`src/rtl/mem_access_ctrl_pkg.sv`:
```
// -----------------------------------------------------------------------------
// mem_access_ctrl_pkg
// Shared constants and types for the memory-stage access controller:
// FSM state encoding, datapath widths and a small alignment helper.
// -----------------------------------------------------------------------------
package mem_access_ctrl_pkg;

    localparam int unsigned ADDR_W = 16;
    localparam int unsigned DATA_W = 16;
    localparam int unsigned WDOG_W = 8;

    // Memory access FSM states.
    typedef enum logic [1:0] {
        IDLE = 2'd0,
        REQ  = 2'd1,
        WAIT = 2'd2,
        DONE = 2'd3
    } state_e;

    // Halfword accesses require an even byte address.
    function automatic logic addr_aligned(input logic addr_lsb);
        return (addr_lsb == 1'b0);
    endfunction

endpackage : mem_access_ctrl_pkg

```
`src/rtl/wdog_counter.sv`:
```
// -----------------------------------------------------------------------------
// wdog_counter
// 8-bit watchdog counter used to bound the time spent waiting for memory.
// Ports:
//   clk   in  system clock
//   rst   in  asynchronous active-low reset
//   clr   in  synchronous clear (wins over en)
//   en    in  count enable
//   tc    out terminal count: counter value equals TIMEOUT-1
// -----------------------------------------------------------------------------
module wdog_counter
    import mem_access_ctrl_pkg::*;
#(
    parameter int unsigned TIMEOUT = 64
) (
    input  logic clk,
    input  logic rst,
    input  logic clr,
    input  logic en,
    output logic tc
);

    localparam logic [WDOG_W-1:0] TC_VAL = WDOG_W'(TIMEOUT - 1);

    logic [WDOG_W-1:0] count_q;
    logic [WDOG_W-1:0] count_d;

    // Next count: clear has priority, otherwise increment when enabled.
    always_comb begin
        count_d = count_q;
        if (clr) begin
            count_d = '0;
        end else if (en) begin
            count_d = count_q + 8'd1;
        end else begin
            count_d = count_q;
        end
    end

    // Counter register.
    always_ff @(posedge clk or negedge rst) begin
        if (!rst) begin
            count_q <= '0;
        end else begin
            count_q <= count_d;
        end
    end

    assign tc = (count_q == TC_VAL);

endmodule : wdog_counter

```
`src/rtl/mem_access_ctrl.sv`:
```
// -----------------------------------------------------------------------------
// mem_access_ctrl
// Memory-stage access controller between the EX/MEM register and a
// multi-cycle stalling data memory. Latches the access, runs a request/done
// handshake, stalls the pipeline until the access retires, and flags
// misaligned accesses and memory timeouts.
// Ports:
//   clk, rst                 clock, asynchronous active-low reset
//   Addr, WrData             byte address / store data from execute
//   MemRead, MemWrite        access type held in EX/MEM
//   mem_addr, mem_wdata      address / write data to memory (0 outside REQ)
//   mem_rd, mem_wr           read / write request to memory
//   mem_rdata                read data from memory
//   mem_stall                memory did not accept the request this cycle
//   mem_done                 access complete, mem_rdata valid for reads
//   ReadData                 load result to MEM/WB (held until next read)
//   Stall                    freeze the earlier pipeline stages
//   err                      one-cycle pulse: misalignment or timeout
// -----------------------------------------------------------------------------
module mem_access_ctrl
    import mem_access_ctrl_pkg::*;
#(
    parameter int unsigned TIMEOUT = 64
) (
    input  logic              clk,
    input  logic              rst,
    input  logic [ADDR_W-1:0] Addr,
    input  logic [DATA_W-1:0] WrData,
    input  logic              MemRead,
    input  logic              MemWrite,
    output logic [ADDR_W-1:0] mem_addr,
    output logic [DATA_W-1:0] mem_wdata,
    output logic              mem_rd,
    output logic              mem_wr,
    input  logic [DATA_W-1:0] mem_rdata,
    input  logic              mem_stall,
    input  logic              mem_done,
    output logic [DATA_W-1:0] ReadData,
    output logic              Stall,
    output logic              err
);

    state_e            state_q, state_d;
    logic [ADDR_W-1:0] addr_q, addr_d;
    logic [DATA_W-1:0] wdata_q, wdata_d;
    logic [DATA_W-1:0] rdata_q, rdata_d;
    logic [ADDR_W-1:0] mem_addr_q, mem_addr_d;
    logic [DATA_W-1:0] mem_wdata_q, mem_wdata_d;
    logic              op_wr_q, op_wr_d;
    logic              to_q, to_d;
    logic              mem_rd_q, mem_rd_d;
    logic              mem_wr_q, mem_wr_d;

    logic op_req_s;
    logic valid_op_s;
    logic misalign_s;
    logic wd_en_s;
    logic wd_tc_s;

    assign op_req_s   = MemRead | MemWrite;
    assign valid_op_s = op_req_s & addr_aligned(Addr[0]);
    assign misalign_s = op_req_s & ~addr_aligned(Addr[0]);

    // The watchdog only runs while waiting for mem_done; it is held clear
    // everywhere else so each WAIT visit starts from zero.
    assign wd_en_s = (state_q == WAIT);

    wdog_counter #(
        .TIMEOUT (TIMEOUT)
    ) u_wdog (
        .clk (clk),
        .rst (rst),
        .clr (~wd_en_s),
        .en  (wd_en_s),
        .tc  (wd_tc_s)
    );

    // Next-state, access latches, load result and timeout flag.
    always_comb begin
        state_d = state_q;
        addr_d  = addr_q;
        wdata_d = wdata_q;
        op_wr_d = op_wr_q;
        rdata_d = rdata_q;
        to_d    = to_q;
        case (state_q)
            IDLE: begin
                to_d = 1'b0;
                if (valid_op_s) begin
                    addr_d  = Addr;
                    wdata_d = WrData;
                    // Read and write together is treated as a write.
                    op_wr_d = MemWrite;
                    state_d = REQ;
                end else begin
                    state_d = IDLE;
                end
            end
            REQ: begin
                if (mem_stall) begin
                    state_d = REQ;
                end else begin
                    state_d = WAIT;
                end
            end
            WAIT: begin
                if (mem_done) begin
                    if (!op_wr_q) begin
                        rdata_d = mem_rdata;
                    end else begin
                        rdata_d = rdata_q;
                    end
                    state_d = DONE;
                end else if (wd_tc_s) begin
                    rdata_d = 16'h0000;
                    to_d    = 1'b1;
                    state_d = DONE;
                end else begin
                    state_d = WAIT;
                end
            end
            DONE: begin
                state_d = IDLE;
            end
            default: begin
                state_d = IDLE;
            end
        endcase
    end

    // Memory bus outputs are computed from the next state so that the
    // registered request is asserted exactly while the FSM sits in REQ.
    always_comb begin
        mem_rd_d    = 1'b0;
        mem_wr_d    = 1'b0;
        mem_addr_d  = 16'h0000;
        mem_wdata_d = 16'h0000;
        if (state_d == REQ) begin
            mem_rd_d    = ~op_wr_d;
            mem_wr_d    = op_wr_d;
            mem_addr_d  = addr_d;
            mem_wdata_d = wdata_d;
        end else begin
            mem_rd_d    = 1'b0;
            mem_wr_d    = 1'b0;
            mem_addr_d  = 16'h0000;
            mem_wdata_d = 16'h0000;
        end
    end

    // State and datapath registers.
    always_ff @(posedge clk or negedge rst) begin
        if (!rst) begin
            state_q     <= IDLE;
            addr_q      <= 16'h0000;
            wdata_q     <= 16'h0000;
            op_wr_q     <= 1'b0;
            rdata_q     <= 16'h0000;
            to_q        <= 1'b0;
            mem_rd_q    <= 1'b0;
            mem_wr_q    <= 1'b0;
            mem_addr_q  <= 16'h0000;
            mem_wdata_q <= 16'h0000;
        end else begin
            state_q     <= state_d;
            addr_q      <= addr_d;
            wdata_q     <= wdata_d;
            op_wr_q     <= op_wr_d;
            rdata_q     <= rdata_d;
            to_q        <= to_d;
            mem_rd_q    <= mem_rd_d;
            mem_wr_q    <= mem_wr_d;
            mem_addr_q  <= mem_addr_d;
            mem_wdata_q <= mem_wdata_d;
        end
    end

    assign mem_rd    = mem_rd_q;
    assign mem_wr    = mem_wr_q;
    assign mem_addr  = mem_addr_q;
    assign mem_wdata = mem_wdata_q;
    assign ReadData  = rdata_q;

    // Stall and err react in the same cycle as the op in EX/MEM, so they are
    // combinational; gating with rst forces both low while reset is held.
    assign Stall = rst & (((state_q == IDLE) & valid_op_s) |
                          (state_q == REQ) | (state_q == WAIT));
    assign err   = rst & (((state_q == IDLE) & misalign_s) |
                          ((state_q == DONE) & to_q));

endmodule : mem_access_ctrl
```
`config.mk`:
```
export PLATFORM = ihp-sg13g2
export DESIGN_NAME = mem_access_ctrl
export DESIGN_NICKNAME = d
export VERILOG_FILES = /design/src/rtl/mem_access_ctrl_pkg.sv /design/src/rtl/wdog_counter.sv /design/src/rtl/mem_access_ctrl.sv
export SDC_FILE = /design/constraint.sdc
export NUM_CORES = 1
export LEC_CHECK = 0
export BUFFER_PORTS_ARGS = -buffer_cell sg13g2_buf_2
export CAP_MARGIN = 20
export CORE_MARGIN = 20
export CORE_UTILIZATION = 40
export CTS_CLUSTER_DIAMETER = 100
export DETAILED_ROUTE_END_ITERATION = 10
export GPL_TIMING_DRIVEN = 0
export SYNTH_ARGS = -nofsm -noshare
export SYNTH_HDL_FRONTEND = slang
export SYNTH_SLANG_ARGS = --single-unit
```
`constraint.sdc`:
```
create_clock -name clk -period 2.7 [get_ports clk]
set_input_delay 0.675 -clock clk [delete_from_list [all_inputs] [get_ports clk]]
set_output_delay 0.675 -clock clk [all_outputs]
set_load 0.03 [all_outputs]
```
`ihp-sg13g2_excerpts/config.mk`:
```
# From ihp-sg13g2/config.mk (excerpt)
# A value set with ?= is a default, which the design's own settings replace.
export DONT_USE_CELLS += \
sg13g2_lgcp_1 \
sg13g2_sighold \
sg13g2_slgcp_1 \
sg13g2_dfrbp_2
export CORE_MARGIN ?= 17.5
export PLACE_DENSITY ?= 0.65
export MIN_ROUTING_LAYER    ?= Metal2
export MAX_ROUTING_LAYER    ?= Metal5
```
`ihp-sg13g2_excerpts/tech.lef`:
```
# From ihp-sg13g2/lef/sg13g2_tech.lef (excerpt)
LAYER Metal2
  TYPE ROUTING ;
  DIRECTION VERTICAL ;
  PITCH 0.48 ;
  WIDTH 0.20 ;
END Metal2
LAYER Metal3
  TYPE ROUTING ;
  DIRECTION HORIZONTAL ;
  PITCH 0.42 ;
  WIDTH 0.20 ;
END Metal3
LAYER Metal4
  TYPE ROUTING ;
  DIRECTION VERTICAL ;
  PITCH 0.48 ;
  WIDTH 0.20 ;
END Metal4
LAYER Metal5
  TYPE ROUTING ;
  DIRECTION HORIZONTAL ;
  PITCH 0.42 ;
  WIDTH 0.20 ;
END Metal5
# From ihp-sg13g2/lef/sg13g2_stdcell.lef (excerpt)
SITE CoreSite
  CLASS CORE ;
  SIZE 0.48 BY 3.78 ;
END CoreSite
```
`ihp-sg13g2_excerpts/setRC.tcl`:
```
# From ihp-sg13g2/setRC.tcl (excerpt)
# kohm/um and pF/um, for estimates until the routed wires are extracted.
set_layer_rc -layer Metal2 -resistance 2.53519E-03 -capacitance 1.69121E-04
set_layer_rc -layer Metal3 -resistance 1.54329E-03 -capacitance 1.82832E-04
set_layer_rc -layer Metal4 -resistance 6.31424E-04 -capacitance 1.66454E-04
set_layer_rc -layer Metal5 -resistance 6.84051E-04 -capacitance 8.57431E-05
set_wire_rc -signal -resistance 2.07259E-03 -capacitance 1.73072E-04
set_wire_rc -clock -resistance 2.48603E-03 -capacitance 1.44812E-04
```
`ihp-sg13g2_excerpts/cells.lib`:
```
/* Excerpt of the cell library that the flow read, with its values unchanged. It holds, for a
   selection of cell families, the type with the most total area after synthesis. It also covers
   part of the worst setup path after layout. Delay tables are given for some arcs of that path.
   Further tables are examples, with their first few index points only. Other cells, attributes and
   tables are omitted. */
/* ihp-sg13g2/lib/sg13g2_stdcell_typ_1p20V_25C.lib */
library (sg13g2_stdcell_typ_1p20V_25C) {
  delay_model : table_lookup;
  capacitive_load_unit (1,pf);
  leakage_power_unit : "1pW";
  time_unit : "1ns";
  voltage_unit : "1V";
  nom_temperature : 25;
  nom_voltage : 1.2;
  operating_conditions (sg13g2_stdcell_typ_1p20V_25C) {
    process : 1;
    temperature : 25;
    voltage : 1.2;
  }
  lu_table_template (TIMING_DELAY_7x7ds1) {
    variable_1 : input_net_transition;
    variable_2 : total_output_net_capacitance;
  }
  power_lut_template (passive_POWER_7x1ds1) {
    variable_1 : input_transition_time;
  }
  cell (sg13g2_a22oi_1) {
    area : 10.8486;
    cell_leakage_power : 138.865;
    pin (Y) {
      direction : "output";
      function : "!((A1*A2)+(B1*B2))";
    }
    pin (A1) {
      direction : "input";
      capacitance : 0.00310361;
    }
    pin (A2) {
      direction : "input";
      capacitance : 0.00309569;
    }
    pin (B1) {
      direction : "input";
      capacitance : 0.00303787;
    }
    pin (B2) {
      direction : "input";
      capacitance : 0.00301539;
    }
  }
  cell (sg13g2_and2_1) {
    area : 9.072;
    pin (X) {
      direction : "output";
      function : "(A*B)";
      timing () {
        related_pin : "A";
        timing_sense : positive_unate;
        timing_type : combinational;
        cell_rise (TIMING_DELAY_7x7ds1) {
          index_1 ("0.0186, 0.0966, 0.174, 0.3294, 0.6408, 1.263, 2.5074");
          index_2 ("0.001, 0.0234, 0.039, 0.0648, 0.108, 0.18, 0.3");
          values ( \
            "0.0662975, 0.135082, 0.178785, 0.250414, 0.370133, 0.569514, 0.901405", \
            "0.0984872, 0.168245, 0.211872, 0.283658, 0.403311, 0.603293, 0.934841", \
            "0.119611, 0.190195, 0.234048, 0.305842, 0.425474, 0.624939, 0.957404", \
            "0.149466, 0.222967, 0.266575, 0.337999, 0.457728, 0.657588, 0.989787", \
            "0.189275, 0.270038, 0.31354, 0.384691, 0.503639, 0.703789, 1.03538", \
            "0.24278, 0.336912, 0.380839, 0.4522, 0.570777, 0.769751, 1.10164", \
            "0.314294, 0.430414, 0.478318, 0.550556, 0.670703, 0.870141, 1.2022" \
          );
        }
      }
    }
    pin (A) {
      direction : "input";
      capacitance : 0.00254256;
    }
    pin (B) {
      direction : "input";
      capacitance : 0.00253612;
    }
  }
  cell (sg13g2_buf_1) {
    area : 7.2576;
    pin (X) {
      direction : "output";
      function : "A";
      timing () {
        related_pin : "A";
        timing_sense : positive_unate;
        timing_type : combinational;
        cell_rise (TIMING_DELAY_7x7ds1) {
          index_1 ("0.0186, 0.0966, 0.174, 0.3294, 0.6408, 1.263, 2.5074");
          index_2 ("0.001, 0.0234, 0.039, 0.0648, 0.108, 0.18, 0.3");
          values ( \
            "0.0497009, 0.115315, 0.158891, 0.230819, 0.350969, 0.551218, 0.884669", \
            "0.0829743, 0.149228, 0.192875, 0.26469, 0.385024, 0.585176, 0.91895", \
            "0.103788, 0.170779, 0.214343, 0.286279, 0.406452, 0.606907, 0.940268", \
            "0.132908, 0.202704, 0.246186, 0.317797, 0.437829, 0.63809, 0.971759", \
            "0.172056, 0.249008, 0.292117, 0.363637, 0.483223, 0.683356, 1.01661", \
            "0.224761, 0.315172, 0.358203, 0.429152, 0.5489, 0.747993, 1.08054", \
            "0.295565, 0.406667, 0.45348, 0.525325, 0.64542, 0.845755, 1.1786" \
          );
        }
      }
    }
    pin (A) {
      direction : "input";
      capacitance : 0.00226339;
    }
  }
  cell (sg13g2_dfrbpq_1) {
    area : 48.9888;
    cell_leakage_power : 510.516;
    pin (Q) {
      direction : "output";
      function : "IQ";
    }
    pin (CLK) {
      direction : "input";
      capacitance : 0.00276968;
      internal_power () {
        rise_power (passive_POWER_7x1ds1) {
          index_1 ("0.0186, 0.0966");
          values ( \
            "0.0110468, 0.0106605" \
          );
        }
      }
    }
    pin (D) {
      direction : "input";
      capacitance : 0.00141962;
    }
    pin (RESET_B) {
      direction : "input";
      capacitance : 0.00508666;
    }
    ff (IQ,IQN) {
      clear : "RESET_B'";
      clocked_on : "CLK";
      next_state : "D";
    }
  }
  cell (sg13g2_mux2_1) {
    area : 18.144;
    cell_leakage_power : 246.339;
    pin (X) {
      direction : "output";
      function : "(!S*A0)+(S*A1)";
    }
    pin (A0) {
      direction : "input";
      capacitance : 0.00278055;
    }
    pin (A1) {
      direction : "input";
      capacitance : 0.00288461;
    }
    pin (S) {
      direction : "input";
      capacitance : 0.00505031;
    }
  }
}
```
Word-level counts from Yosys, hierarchy flattened
Cells that the tools add are included.
- flip-flop bits (word level): 94
- latch bits: 0
- memory bits (writable): 0
- bits in read-only memories: 0
- input bits: 54
- output and inout bits: 52
- memories kept: 0
- add/subtract/negate cells: 1
- $mul: 0
- div/mod/pow operators: 0
- $lt $le $gt $ge: 0
- eq/ne operators: 8
- shift operators: 0
- muxes and demuxes: 22
- bitwise logic cells: 13
- reductions and logical operators: 5
- operators by type and width (operator ; number):
    $mux W16 ; 9
    $mux W1 ; 9
    $add A8 B1 Y8 const B ; 1
    $eq A8 B6 Y1 const B ; 1
    $mux W8 ; 1
    $pmux W2 S4 ; 1
    $and A1 B1 Y1 ; 7
    $reduce_and A3 Y1 ; 2
    $eq A2 B1 Y1 const B ; 2
    $eq A2 B2 Y1 const B ; 2
    $ne A2 B2 Y1 const B ; 2
    $or A1 B1 Y1 ; 4
    $reduce_bool A2 Y1 ; 2
    $logic_not A2 Y1 ; 1
    $mux W2 ; 1
    $ne A2 B1 Y1 const B ; 1
    $not A1 Y1 ; 2
    $pmux W1 S2 ; 1

Longest topological paths before layout
- depth in word-level cells: 6
- depth in mapped cells: 6
- gate-level depth less buffers: 4

Hierarchy
Synthesis repeated with hierarchy kept, for this count alone.
- cells, all modules: 347
- area total of the unflattened synthesis: 7195.9 um^2
- modules (own cells, without submodules) (module ; instances ; cells an instance ; area an instance (um^2) ; seq. area each (um^2)):
    mem_access_ctrl ; 1 ; 307 ; 6482.9 ; 4213.0
    wdog_counter ; 1 ; 40 ; 713.1 ; 391.9

Least setup slack after synthesis
OpenSTA, ideal clock, no wires.
- path kind: input port to output port
- start: input port Addr[0]
- end: output port Stall
- data arrival time: 1.062 ns
- required time: 2.025 ns
- setup slack: 0.963 ns
- stages: 4
- path buffers: 0
- cells stage by stage: nor3_2 nand2b_1 nand3_1 and2_1
- longest elaborated chain between the ends: 6
- ends and longest elaborated chain (what ; RTL line ; source):
    from (decl) ; mem_access_ctrl.sv:27 ; input logic [ADDR_W-1:0] Addr,
    $not A1 Y1 ; n/a ;
    $and A1 B1 Y1 ; mem_access_ctrl.sv:61 ; assign valid_op_s = op_req_s & addr_aligned(Addr[0]);
    $and A1 B1 Y1 ; mem_access_ctrl.sv:186 ; assign Stall = rst & (((state_q == IDLE) & valid_op_s) |
    $or A1 B1 Y1 ; mem_access_ctrl.sv:186 ;
    $or A1 B1 Y1 ; mem_access_ctrl.sv:187 ; (state_q == REQ) | (state_q == WAIT));
    $and A1 B1 Y1 ; mem_access_ctrl.sv:186 ;
    to (decl) ; mem_access_ctrl.sv:39 ; output logic Stall,
No other way between the ends.

Final worst setup path
- start: input port rst
- end: output port Stall
- longest elaborated chain between the ends: 1
- ends and longest elaborated chain (what ; RTL line ; source):
    from (decl) ; mem_access_ctrl.sv:26 ; input logic rst,
    $and A1 B1 Y1 ; mem_access_ctrl.sv:186 ;
No other way between the ends.

Use of the excerpt's cells after synthesis
- instances and area (cell type ; number ; area of all instances (um^2)):
    dfrbpq_1 ; 94 ; 4604.9
    mux2_1 ; 31 ; 562.5
    a22oi_1 ; 47 ; 509.9
    and2_1 ; 5 ; 45.4
    buf_1 ; 3 ; 21.8
    types not in the excerpt (20) ; 128 ; 1166.7
    all cells ; 308 ; 6911.1

Slew, load and delay along the final worst setup path
Loads are pin plus wire capacitance. Wire resistance can move a delay away from a plain table lookup.
- path kind: input port to output port
- arrival at the input port: 0.6750 ns
- arcs (cell type ; arc ; edge in and out ; wire delay to the input (ns) ; input transition (ns) ; load (pF) ; cell delay (ns) ; output arrival (ns)):
    buf_2 ; A to X ; rise to rise ; 0.0001 ; 0.0001 ; 0.0226 ; 0.0798 ; 0.7549
    buf_1 ; A to X ; rise to rise ; 0.0006 ; 0.0551 ; 0.0489 ; 0.2016 ; 0.9571
    buf_1 ; A to X ; rise to rise ; 0.0002 ; 0.2040 ; 0.0467 ; 0.2417 ; 1.1990
    and2_1 ; A to X ; rise to rise ; 0.0002 ; 0.1953 ; 0.0038 ; 0.1326 ; 1.3317
    buf_2 ; A to X ; rise to rise ; 0.0000 ; 0.0350 ; 0.0352 ; 0.1160 ; 1.4477
- data arrival time: 1.4485 ns
- required time: 2.0250 ns
- setup slack: 0.5765 ns

==> run_results.csv <==
group,metric,value,unit
status,status,"complete, but fails checks",
status,violations,"fanout limit",
synth,seq_area_frac_synth,66.6,%
routing,postRouteAntennaNets,0,
routing,drt_first_pass_iters,4,
timing,setup_tns,0,ns
cells_and_area,drive_gt1_share,29.9,%
floorplanning,rows,34,
routing,viasPerCell,5.84,
timing,fin_crit_sh,78.6,%
power,ir_drop,8.45,mV
place,portBuffers,105,
timing,drv_slew,0,
worst_hold_path,hold_class,"register to register",
worst_setup_path,cp-startpoint,"rst",
worst_setup_path,endpoint_kind,"output port",
worst_setup_path,critPathRequiredTime,2.03,ns
synth,ys_seq_elements,94,
timing,rsz0062_at_grt,"no",
synth,netlist_instances,308,
timing,fmax,0.471,GHz
clocking,cts.sinks,94,
worst_setup_path,arrival,1.45,ns
routing,wl_metal3,6330,µm
routing,dr.first_iter.drc_count,122,
timing,drv_fanout,1,
synth,synth_nets,362,
cells_and_area,nFillCells,957,
floorplanning,taps,0,
clocking,h-tree-depth,4,
worst_setup_path,rrSetupSlack,1.12,ns
timing,fin_crit,2.12,ns
global_route,grt_overflow_total,0,
timing,clock_skew,0.00505,ns
timing,setup_viol,0,
global_route,antenna_found_initial,0,
routing,drt-metal2-wl,6770,µm
worst_setup_path,crit_type,"input pin to output port",
synth,synth_area,6910,µm²
routing,routed_wl,13100,µm
global_route,grt_max_degree,17,
cells_and_area,nets,516,
floorplanning,ios,106,
clocking,numCtsBuffers,17,
clocking,clk_latency,0.34,ns
global_route,grt_usage,6.22,%
floorplanning,start_util,41.0,%
place,hpwl,10200,µm
timing,hold_viol_final,0,
timing,worst_slack,0.576,ns
global_route,metal3_usage,10.5,%
clocking,cts_resized,0,
global_route,grt_pass1_wl,19900,µm
worst_setup_path,ff2ff_path_depth,7,
worst_setup_path,endpoint,"Stall",
routing,wl_per_cell,28.4,µm
worst_setup_path,rr_startpoint,"state_q[0]",
timing,worst_pin_slew,0.287,ns
power,p_leak,574,nW
clocking,path_clk_slew,0.04,ns
floorplanning,core,16800,µm²
worst_setup_path,crit_fanout,8,
cells_and_area,syn_to_final_growth,22.8,%
worst_setup_path,critPathLaunchType,"input pin",
synth,yosysWarnings,1,
global_route,metal2_usage,14.8,%
clocking,ctsHoldBuffers,0,
cells_and_area,diodes,0,
synth,avgSynthCellArea,22.4,µm²
flow_run,drv_cap,0,
floorplanning,die_area,29400,µm²
synth,yosysUniqueCellTypes,25,
global_route,grt_pass1_vias,2949,
cells_and_area,final_common_cell,"buf_2",
routing,dr_total_vias,2696,
clocking,clock_path_buffers,2,
power,power,4.65,mW
clocking,cts_setup_buffers,0,
routing,metal4WireLength,25,µm
routing,drcViolationCount,0,
global_route,gr-usage-metal4,0,%
place,dpl_worst_slack,0.551,ns
floorplanning,fp.dieH,171,µm
timing,slew_headroom,88.6,%
clocking,cts_root_buffer,"buf_4",
global_route,gr-max-usage-layer,"Metal2",
worst_setup_path,reg2reg_to,"wdata_q[1]",
floorplanning,die_w,171,µm
place,place_congestion,0.528,
power,power.density,548,nW/µm²
cells_and_area,utilization,50.4,%
cells_and_area,layout_common_cells,"buf_2 (109), dfrbpq_1 (94), inv_1 (52), a22oi_1 (47), buf_1 (33)",
clocking,tritoncts,"done",
-- cell families after synthesis --
| logic type | after synthesis | synth area share [%] |
|---|---|---|
| AOI/OAI and AO/OA | 71 | 10.7 |
| xor gates and xnor gates | 7 | 1.47 |
| buffers and inverters | 66 | 7.90 |
| DFF | 94 | 66.6 |
| muxes | 31 | 8.14 |
| and+or+nand+nor | 39 | 5.17 |
-- worst min-delay path by stage --
stage	from	to	slack (ns)	depth (start not counted)
after floorplan	addr_q[0]	addr_q[0]	0.25	1
after detailed placement	addr_q[0]	addr_q[0]	0.26	1
after CTS	addr_q[0]	addr_q[0]	0.27	1
after global routing	addr_q[0]	addr_q[0]	0.28	1
after global placement	addr_q[0]	addr_q[0]	0.26	1
final	addr_q[0]	addr_q[0]	0.27	1
-- registers in the layout, indices dropped and copies added (netlist names) --
| signal | flops |
|---|---|
| mem_wr | 1 |
| mem_addr | 16 |
| ReadData | 16 |
| op_wr_q | 1 |
| mem_wdata | 16 |
| u_wdog.count_q | 8 |
| addr_q | 16 |
| mem_rd | 1 |
| wdata_q | 16 |
| to_q | 1 |
| state_q | 2 |
-- per-stage QoR --
stage / hold WS (ns) / area (µm²) / cells
after detailed placement: 0.264 / 8080 / 443
after CTS: 0.274 / 8490 / 462
after global placement: 0.264 / 7870 / 413
final: 0.270 / 8490 / 462
after global routing: 0.283 / 8490 / 462
after floorplan: 0.252 / 6910 / 308
-- final cells by class --
class	count	area (µm²)	share of cell area (%)
Buffer	16	274	3.23
Clock buffer	17	392	4.62
Clock inverter	2	10.9	0.128
Inverter	50	272	3.21
Multi-Input combinational cell	148	1760	20.8
Sequential cell	94	4600	54.3
Timing Repair Buffer	135	1170	13.8
-- synth_stat cells (all sizes together) --
| library cell | count | share of area (%) |
|---|---|---|
| xor2 | 4 | 0.84 |
| nand2b | 3 | 0.39 |
| and2 | 5 | 0.66 |
| buf | 16 | 4.0 |
| a21o | 3 | 0.55 |
| mux2 | 31 | 8.1 |
| dfrbpq | 94 | 67 |
| a22oi | 47 | 7.4 |
| or2 | 2 | 0.26 |
| xnor2 | 3 | 0.63 |
| a21oi | 1 | 0.13 |
| and4 | 1 | 0.21 |
| inv | 50 | 3.9 |
| nand4 | 2 | 0.32 |
| o21ai | 20 | 2.6 |
| nor4 | 1 | 0.32 |
| nand3 | 3 | 0.39 |
| nor3 | 2 | 0.47 |
| nor2b | 2 | 0.26 |
| nor2 | 15 | 1.6 |
| nand2 | 3 | 0.32 |
-- metal layers --
metal	part of all wire (%)	vias up
Metal5	0	-
Metal4	0.19	0
Metal3	48	10
Metal2	52	1248
Metal1	-	1438
-- critical path, stage by stage --
cell,delay [ns]
buf_2,0.08
buf_1,0.20
buf_1,0.24
and2_1,0.13
buf_2,0.12
-- power by group --
part	switching [mW]	internal [mW]
Combinational	0.631	0.496
Clock	0.339	0.449
Sequential	0.169	2.57
Total	1.14	3.52
No activity file was read; power rests on OpenSTA's default activity.
